### config.mk
export PLATFORM = asap7
export DESIGN_NAME = int_ctrl
export DESIGN_NICKNAME = d
export VERILOG_FILES = /design/src/rtl/int_ctrl.sv
export SDC_FILE = /design/constraint.sdc
export NUM_CORES = 1
export LEC_CHECK = 0
export BUFFER_PORTS_ARGS = -buffer_cell BUFx3_ASAP7_75t_R
export CORE_MARGIN = 1
export CORE_UTILIZATION = 52
export CORNER = TC
export CTS_BUF_LIST = BUFx8_ASAP7_75t_R
export DETAILED_ROUTE_END_ITERATION = 10
export PLACE_DENSITY = 0.8
export SLEW_MARGIN = 20
export SYNTH_ARGS = -nofsm -noshare
export SYNTH_HDL_FRONTEND = slang
export SYNTH_SLANG_ARGS = --single-unit
export TNS_END_PERCENT = 50
### constraint.sdc
# times in ps, capacitances in fF
create_clock -name clk -period 314 [get_ports clk]
set_clock_uncertainty 15 [all_clocks]
set_input_delay 62.8 -clock clk [delete_from_list [all_inputs] [get_ports clk]]
set_output_delay 62.8 -clock clk [all_outputs]
set_load 10 [all_outputs]
### src/rtl/int_ctrl.sv
// int_ctrl: eight-line priority interrupt controller.
// Lines 7:2 are synchronized external requests; lines 1:0 are reserved for
// internal exceptions and only track in-service state driven by the control unit.
// Bit 0 is the highest priority. Outputs are decoded from registers only.
// Build option: define INT_EDGE_EN for rising-edge request capture; when it is
// left undefined, pending bits follow the synchronized line level.
module int_ctrl #(
    parameter int SYNC_STAGES = 2
) (
    input  logic       clk,
    input  logic       reset,
    input  logic [7:0] irq_in,
    input  logic [7:0] s_calli,
    input  logic [7:0] s_reti,
    input  logic       we_mask,
    input  logic [7:0] mask_in,
    output logic [7:0] min_bit_s,
    output logic [7:0] min_bit_a,
    output logic       int_busy
);

    // Synchronizer chain for lines 7:2; element 0 is the first flop.
    logic [SYNC_STAGES-1:0][5:0] sync_q, sync_d;
    logic [5:0]                  irq_sync;
    logic [5:0]                  pend_q, pend_d;
    logic [7:0]                  isr_q, isr_d;
    logic [7:0]                  mask_q, mask_d;
    logic [7:0]                  cand;
    logic                        unused_irq;

    assign irq_sync   = sync_q[SYNC_STAGES-1];
    assign unused_irq = ^irq_in[1:0];

`ifdef INT_EDGE_EN
    // The chain restarts from zero after reset, so the first edges seen out of
    // it cannot be trusted: a line held high through reset would look like a
    // fresh rise. Edge capture stays disarmed until the chain and the history
    // flop both hold genuinely sampled values.
    localparam logic [2:0] WARM_MAX = 3'(SYNC_STAGES + 1);

    logic [5:0] hist_q, hist_d;
    logic [2:0] warm_q, warm_d;
    logic [5:0] rise;

    // Edge mode: latch one pending bit per synchronized rise; a new rise beats a call.
    always_comb begin
        hist_d = irq_sync;
        warm_d = (warm_q == WARM_MAX) ? warm_q : warm_q + 3'd1;
        rise   = irq_sync & ~hist_q & {6{warm_q == WARM_MAX}};
        pend_d = (pend_q & ~s_calli[7:2]) | rise;
    end

    // Edge history and warm-up counter.
    always_ff @(posedge clk or posedge reset) begin
        if (reset) begin
            hist_q <= '0;
            warm_q <= '0;
        end else begin
            hist_q <= hist_d;
            warm_q <= warm_d;
        end
    end
`else
    // Level mode: pending mirrors the synchronized line, except while the line is
    // being entered or is already in service, so a held line re-pends right after return.
    always_comb begin
        pend_d = irq_sync & ~s_calli[7:2] & ~isr_q[7:2];
    end
`endif

    // Next state for synchronizer, in-service and mask; calls are applied after
    // returns so a simultaneous call and return of one bit leaves it set.
    always_comb begin
        sync_d = {sync_q[SYNC_STAGES-2:0], irq_in[7:2]};
        isr_d  = (isr_q & ~s_reti) | s_calli;
        mask_d = we_mask ? mask_in : mask_q;
    end

    // State registers, all cleared asynchronously.
    always_ff @(posedge clk or posedge reset) begin
        if (reset) begin
            sync_q <= '0;
            pend_q <= '0;
            isr_q  <= '0;
            mask_q <= '0;
        end else begin
            sync_q <= sync_d;
            pend_q <= pend_d;
            isr_q  <= isr_d;
            mask_q <= mask_d;
        end
    end

    // Priority decode: isolate the lowest set bit (v & -v) of the request and
    // in-service vectors. Lower-priority requests are still reported while a
    // higher one is in service; preemption is decided by the control unit.
    always_comb begin
        cand      = {pend_q, 2'b00} & ~mask_q & ~isr_q;
        min_bit_s = cand & (~cand + 8'd1);
        min_bit_a = isr_q & (~isr_q + 8'd1);
        int_busy  = |isr_q;
    end

endmodule
==> impl_metrics.yaml, run 1 <==
pwr:
  power_density_nw_per_um2: 8810
  vdd_drop_max_mv: 3.31
  p_leak_nw: 21.9
  swShare: 0.264
  power_switching_mw: 0.0668
  p_comb_frac: 0.164
  clkPwrFrac: 0.416
  power_frac_seq: 0.421
  internal_power_mw: 0.186
  finalPower_mw: 0.253
logic_synthesis:
  synthArstFlopShare: 1.00
  syn_area_per_cell_sq_um: 0.152
  ys_warn_count: 1
  ys_ff_latch: 32
  synth_common_cells: "40 x INVx1, 32 x DFFASRHQNx1, 11 x AND3x1, 7 x OAI21x1"
  synth_ff_type: "DFFASRHQNx1"
  netlist_top_cells_area: "DFFASRHQNx1 63%, INVx1 9.0%, AND3x1 5.0%"
  synth.most_common_cell: "INVx1"
  synthesis.area_sq_um: 19.4
  synth_top_area_share: 0.627
  synth_top_cell_by_area: "DFFASRHQNx1"
  ys_seq_area_frac: 0.627
  syn_inst: 127
  synthDistinctLibCells: 20
floorplanning:
  core-area_sq_um: 35.9
  std_cell_rows: 22
  initial_utilization: 0.539
  fp.dieW_um: 8.10
  die_area_sq_um: 65.6
  top_level_ports: 52
  dieHeight_um: 8.10
clock_network:
  cts_tree: "built"
  path_clk_slew_ps: 13
  root_buffer: "BUFx8"
  cts_buffers: 5
  clockBufferDepth: 2
  clk-insertion-delay-late_ps: 46
  clock-sinks: 32
  ctsHtreeMaxLevel: 2
sta:
  period_minus_slack_ps: 321
  tightestPinTransition_ps: 98.6
  slew_headroom: 0.692
  report.final.slew_viol_count: 0
  hold_viol_final: 0
  setup_violations: 3
  rsz0062_at_grt: "true"
  timing.final.ws_setup_ps: -7.03
  fmax_ghz: 3.11
  finalCritPeriodShare: 1.02
grt:
  grt_pass1_wl_um: 561
  grt_pass1_vias: 1330
  overflow: 0
  grt_util_all_layers: 0.0691
  grt_start_max_net_pins: 33
setup_path:
  path_buf_inv: 1
  path_cells: "AO33x2, NOR2x2, AND4x2, BUFx6f"
  crit_start: "mask_q[2]"
  critical_path.max_stage_delay_ps: 65
  r2r-start: "isr_q[2]"
  reg2regPathDepth: 3
  critPathRequiredTime_ps: 236
  path_max_fanout: 3
  crit_family: "flip-flops"
  crit_path_end_kind: "output port"
  cp-start-kind: "flip-flop"
  crit_type: "flip-flop to output port"
  slowest_stage: "DFFASRHQNx1"
  r2r_end: "pend_q[0]"
  worstPathArrival_ps: 243
  ff2ff_setup_slack_ps: 151
hold_path:
  min_from: "irq_in[3]"
  hold_end: "sync_d[7]"
  min_path_cells: 1
  hold_path_class: "input port to flip-flop"
finish:
  final_util: 0.800
  regArea_sq_um: 12.1
  fillCellCount: 170
  multiInputGateArea_sq_um: 5.13
  design_area_sq_um: 28.7
  fin_cells: 267
  diodes: 0
  area_delta_synth_final_pct: 48.3
  num-nets-final: 257
  layout-drive-gt1-share: 0.368
placement:
  pre_cts_ws_ps: 32.2
  place_area_sq_um: 26.1
  gp_congestion: 0.511
  dp.cells: 249
  hpwl_um: 264
  portBuffers: 45
drt:
  vias: 1324
  ant_nets: 0
  wire_per_inst_um: 1.28
  drtPass1Iterations: 2
  drt-initial-drc-count: 36
  vias_per_cell: 4.96
  drcViolationCount: 0
  routed_wl_um: 341
  m3WireLength_um: 175
  drt-m2-wl_um: 111
  route.m4.wl_um: 36
run:
  drv_cap: 0
status:
  status: "finished with violations"
  violations: "setup timing"
layout by cell type (no fill, tap or decap), types with 3 or more instances in the layout:
cell / count
DFFASRHQNx1: 32
TIEHIx1: 32
AND4x1: 4
OAI21x1: 7
NAND2x1: 6
OA21x2: 6
AND3x1: 11
OR3x1: 3
BUFx3: 51
BUFx8: 6
INVx1: 40
BUFx6f: 8
layer usage:
metal | vias up | part of all wire | global-route usage
M2 | 678 | 0.33 | 0.121
M3 | 81 | 0.51 | 0.143
M7 | - | 0 | 0
M5 | 0 | 0.050 | 0.0328
M1 | 540 | - | -
M6 | 0 | 0 | 0
M4 | 25 | 0.11 | 0.0449
stage by stage:
stage | setup TNS, ps | hold WS [ps]
2_1_floorplan | 0 | 31.6
3_3_place_gp | 0 | 31.7
3_5_place_dp | 0 | 32.4
4_1_cts | -14.9 | 1.15
5_1_grt | -40.5 | 0.111
6_report | -14.7 | 1.48
worst max path at each step:
stage | endpoint | depth (start not counted)
floorplan | min_bit_s[3] | 3
global placement | min_bit_s[6] | 4
detailed placement | min_bit_s[6] | 4
CTS | min_bit_s[5] | 4
global route | int_busy | 5
finish | min_bit_s[5] | 4
worst register-to-register path: cells and delay by family (launching register included):
| kind | cells | stage delay [ps] |
|---|---|---|
| DFF | 1 | 60 |
| and+or+nand+nor | 1 | 25 |
| buffers and inverters | 2 | 46 |
sequential cells by signal, indices dropped and copies added (netlist names):
| register | count |
|---|---|
| pend_q | 6 |
| mask_q | 6 |
| isr_q | 8 |
| irq_sync | 6 |
| sync_d | 6 |
power groups by stage:
stage,Clock [mW],Combinational [mW],Sequential (mW)
2_1_floorplan,0,0.0228,0.109
3_3_place_gp,0,0.0361,0.108
3_5_place_dp,0,0.0366,0.109
4_1_cts,0.107,0.0392,0.107
5_1_grt,0.110,0.0434,0.107
6_report,0.105,0.0414,0.106
area by class of cell:
class,instances,area share
tap,44,0.0447
timing repair buffer,61,0.201
multi-input combinational,48,0.179
clock inverter,2,0.00305
clock buffer,6,0.0365
sequential,32,0.422
inverter,40,0.0619
tie,34,0.0518
cell families (layout without fill, tap and decap cells):
| logic type | after synthesis | count (layout) | share of synthesized area |
|---|---|---|---|
| flops | 32 | 32 | 0.627 |
| buf+inv | 45 | 109 | 0.113 |
| compound gates | 15 | 15 | 0.0858 |
| simple gates | 33 | 33 | 0.170 |
| other cells | 2 | 34 | 0.00452 |
what timing repair did:
item | CTS | global route
hold buffers | 0 | 2
setup endpoints to repair | 7 | 8
gates resized for setup | 13 | 6
pin swaps | 3 | 4
hold endpoints to repair | 0 | 2
setup buffers | 5 | 3
Power figures use the tool's default switching activity.
==> inputs of run 2 (changes only) <==
Settings changed: PLACE_DENSITY 0.8 to 0.93.
==> run 2 against run 1 <==
  * The flow still finishes with violations (setup timing)
  * Global-route usage is 0.38 points lower
  * Clock-buffer cell count decreased by 1
  * Critical path depth increased by 1
  * Critical path type unchanged
  * Critical endpoint is now int_busy
  * Cell count down 2.2%
==> impl_metrics.yaml, run 2 (synthesized netlist as in run 1, its figures left out) <==
status:
  status: "finished with violations"
  violations: "setup timing"
clock_network:
  ctsHtreeMaxLevel: 2
  clk-insertion-delay-late_ps: 46
  clockBufferDepth: 2
  clock-sinks: 32
  path_clk_slew_ps: 14
  root_buffer: "BUFx8"
  cts_tree: "built"
  cts_buffers: 5
setup_path:
  path_cells: "BUFx3, AND5x2, AND4x1, INVx1, BUFx6f"
  crit_path_end_kind: "output port"
  path_buf_inv: 3
  reg2regPathDepth: 3
  path_max_fanout: 4
  crit_type: "flip-flop to output port"
  ff2ff_setup_slack_ps: 153
  critPathRequiredTime_ps: 236
  path_depth: 5
  worstPathArrival_ps: 241
  cp-start-kind: "flip-flop"
  crit_family: "simple AND/OR/NAND/NOR gates"
  slowest_stage: "DFFASRHQNx1"
  critical_path.max_stage_delay_ps: 59
placement:
  hpwl_um: 252
  place_area_sq_um: 26.1
  portBuffers: 45
  gp_congestion: 0.484
finish:
  area_delta_synth_final_pct: 44.7
  regMostFlops: "isr_q"
  layout-drive-gt1-share: 0.346
  design_area_sq_um: 28.0
  final_common_cell: "BUFx3"
  final_util: 0.780
  num-nets-final: 252
  mostFrequentLayoutCells: "50 x BUFx3, 41 x INVx1, 32 x DFFASRHQNx1, 32 x TIEHIx1, 11 x AND3x1"
  diodes: 0
  largest_reg_flops: 8
sta:
  hold_viol_final: 0
  period_minus_slack_ps: 318
  fin_tns_setup_ps: -8.59
  tightestPinTransition_ps: 99.0
  report.final.slew_viol_count: 0
  rsz0062_at_grt: "true"
  finalCritPeriodShare: 1.01
  timing.final.ws_setup_ps: -4.34
  fmax_ghz: 3.14
  slew_headroom: 0.691
  setup_violations: 3
floorplanning:
  initial_utilization: 0.539
  core-area_sq_um: 35.9
  std_cell_rows: 22
  fp.dieW_um: 8.10
  top_level_ports: 52
  die_area_sq_um: 65.6
  dieHeight_um: 8.10
pwr:
  power_density_nw_per_um2: 8560
  p_comb_frac: 0.165
  power_frac_seq: 0.444
  vdd_drop_max_mv: 3.43
  internal_power_mw: 0.175
  p_leak_nw: 20.7
  power_switching_mw: 0.0648
  clkPwrFrac: 0.391
  finalPower_mw: 0.240
  swShare: 0.271
drt:
  routed_wl_um: 316
  drcViolationCount: 0
  drt-initial-drc-count: 5
  wire_per_inst_um: 1.21
  vias: 1307
  vias_per_cell: 5.01
  drtPass1Iterations: 2
  ant_nets: 0
grt:
  grt_start_max_net_pins: 33
  overflow: 0
  grt_pass1_vias: 1354
  grt_util_all_layers: 0.0653
  grt_pass1_wl_um: 558
hold_path:
  min_path_cells: 1
  hold_path_class: "input port to flip-flop"
run:
  drv_cap: 0
[run 2: metrics by stage]
stage                     setup WS (ps)  cells  hold WS [ps]
final                             -4.34    261          1.36
after global routing              -10.4    261         0.150
after CTS                         -4.35    261          1.68
after detailed placement           31.8    249          32.7
after global placement             33.3    249          31.7
after floorplan                    22.8    159          31.6
[run 2: cell type report]
type                            instances  area (sq um)
Sequential cell                        32          12.1
Fill cell                             185          7.92
Timing Repair Buffer                   56          5.25
Multi-Input combinational cell         48          5.13
Inverter                               40          1.75
Tie cell                               34          1.49
Tap cell                               44          1.28
Clock buffer                            5         0.875
Clock inverter                          2         0.102
[run 2: power groups by stage]
stage | Sequential [mW] | Combinational (mW) | Clock, mW
after floorplan | 0.109 | 0.0228 | 0
after global placement | 0.108 | 0.0362 | 0
after detailed placement | 0.109 | 0.0365 | 0
after CTS | 0.106 | 0.0396 | 0.0949
after global routing | 0.107 | 0.0418 | 0.0987
final | 0.106 | 0.0397 | 0.0937
[run 2: final timing paths]
kind                            startpoint          end
worst max-delay path              isr_q[2]     int_busy
worst min-delay path             irq_in[4]    sync_d[8]
worst max register to register    isr_q[2]    pend_q[0]
worst min register to register   sync_d[8]  irq_sync[2]
max in group asynchronous            reset     isr_q[6]
min in group asynchronous            reset    sync_d[8]
[run 2: metal layers]
layer,track usage,part of all wire,routed length [um],vias to the layer above
M6,0,0,0,0
M1,-,-,-,529
M3,0.127,0.48,153,74
M4,0.0337,0.095,30,32
M7,0,0,0,-
M2,0.128,0.34,108,672
M5,0.0354,0.076,24,0
[run 2: worst register-to-register path: stages, from the launching register on]
cell	delay, ps
DFFASRHQNx1	59
BUFx3	24
BUFx3	22
AND3x1	25
[run 2: what timing repair did]
action,4_1_cts,5_1_grt
pin swaps,5,4
setup buffers,5,0
hold buffers,0,0
gates resized for setup,7,6
setup endpoints to repair,7,8
==> inputs of run 3 (changes only) <==
Settings changed: MAX_ROUTING_LAYER from default to M5.
==> run 3 against run 2 <==
  * Combinational power is 3% higher
  * The run still ends with setup timing unresolved
  * Sequential power hardly changed
  * Sequential cell count stayed put
  * Total power is 3.8% higher
  * Largest power group unchanged
  * Setup slack worse by 4.3 ps
==> impl_metrics.yaml, run 3 (synthesized netlist as in run 1, its figures left out) <==
setup_path:
  critPathRequiredTime_ps: 236
  crit_path_end_kind: "output port"
  path_buf_inv: 3
  r2r-start: "isr_q[2]"
  crit_type: "flip-flop to output port"
  slowest_stage: "DFFASRHQNx1"
  worstPathArrival_ps: 245
  crit_start: "isr_q[2]"
  critical_path.max_stage_delay_ps: 60
  path_max_fanout: 4
  crit_family: "simple AND/OR/NAND/NOR gates"
  path_cells: "BUFx3, AND5x2, AND4x1, INVx1, BUFx6f"
  cp-start-kind: "flip-flop"
placement:
  portBuffers: 45
  dp.cells: 249
  hpwl_um: 262
  gp_congestion: 0.519
grt:
  overflow: 0
  grt_pass1_wl_um: 577
  grt_util_m3: 0.143
  grt_start_max_net_pins: 33
  grt_use_m4: 0.0306
  m2_usage: 0.130
  grt-busiest-layer: "M3"
  grt_util_all_layers: 0.0916
  grt_pass1_vias: 1358
pwr:
  power_density_nw_per_um2: 8740
  p_leak_nw: 21.3
  finalPower_mw: 0.249
  vdd_drop_max_mv: 3.63
run:
  drv_cap: 0
drt:
  routed_wl_um: 343
  wire_per_inst_um: 1.29
  vias: 1359
  drt-initial-drc-count: 44
  drtPass1Iterations: 2
  drcViolationCount: 0
  ant_nets: 0
  vias_per_cell: 5.11
clock_network:
  root_buffer: "BUFx8"
  cts_tree: "built"
  clk-insertion-delay-late_ps: 46
  path_clk_slew_ps: 14
  clockBufferDepth: 2
  ctsHtreeMaxLevel: 2
  clock-sinks: 32
  cts_buffers: 5
status:
  status: "finished with violations"
  violations: "setup timing"
finish:
  layout-drive-gt1-share: 0.369
  regMostFlops: "isr_q"
  largest_reg_flops: 8
  fin_cells: 266
  final_util: 0.793
  area_delta_synth_final_pct: 47.1
  final_common_cell: "BUFx3"
  mostFrequentLayoutCells: "49 x BUFx3, 39 x INVx1, 32 x DFFASRHQNx1, 32 x TIEHIx1, 11 x AND3x1"
  num-nets-final: 256
  diodes: 0
hold_path:
  min_from: "irq_in[3]"
  hold_path_class: "input port to flip-flop"
sta:
  finalCritPeriodShare: 1.03
  report.final.slew_viol_count: 0
  holdWs_ps: 1.48
  rsz0062_at_grt: "true"
  period_minus_slack_ps: 323
  fmax_ghz: 3.10
  setup_violations: 4
  fin_tns_setup_ps: -14.7
  slew_headroom: 0.686
  timing.final.ws_setup_ps: -8.67
  hold_viol_final: 0
  tightestPinTransition_ps: 100
floorplanning:
  top_level_ports: 52
  die_area_sq_um: 65.6
  initial_utilization: 0.539
  dieHeight_um: 8.10
  std_cell_rows: 22
  core-area_sq_um: 35.9
  fp.dieW_um: 8.10
==> run 3: cell count changes in the layout (fill, tap and decap cells not counted) <==
cell    before  now
BUFx2        0    4
BUFx3       50   49
BUFx6f       6    7
INVx1       41   39
INVx2        1    2
INVx3        0    1
INVx4        0    1
==> run 3: final timing paths <==
kind,end,slack [ps],depth (start not counted)
max,int_busy,-9,5
min in group asynchronous,sync_d[11],31,3
max reg2reg,pend_q[0],152,3
min reg2reg,irq_sync[3],32,1
max in group asynchronous,mask_q[3],224,3
min,sync_d[7],1,1
==> run 3: where the power goes <==
| group | switching, mW | internal (mW) |
|---|---|---|
| combinational | 0.0226 | 0.0183 |
| clock | 0.0441 | 0.0576 |
| sequential | 0.00451 | 0.102 |
==> run 3: stage by stage <==
| step | worst slack, ps | instance area [sq um] |
|---|---|---|
| after floorplan | 22.8 | 20.8 |
| after global placement | 33.3 | 26.1 |
| after CTS | -5.02 | 28.0 |
| final | -8.67 | 28.5 |
| after global routing | -13.9 | 28.5 |
| after detailed placement | 31.9 | 26.1 |
==> run 3: layer usage <==
metal,share of wire,wire length (um)
M7,0,0
M6,0,0
M5,0.070,24
M4,0.087,30
M3,0.51,174
M2,0.33,114
==> run 3: final cells by class <==
type,count,area (sq um)
flip-flops and latches,32,12.1
clock inverters,3,0.219
clock buffers,5,0.875
multi-input cells,48,5.13
repair buffers,60,5.60
tie cells,34,1.49
well taps,44,1.28
inverters,40,1.76
fillers,172,7.44
==> run 3: what timing repair did <==
action                                  in CTS  in global routing
endpoints found under the hold margin        0                  4
hold buffers                                 0                  4
resized for setup                            9                  7
pin swaps                                    4                  4
endpoints found under the setup margin       7                  7
setup buffers                                5                  0
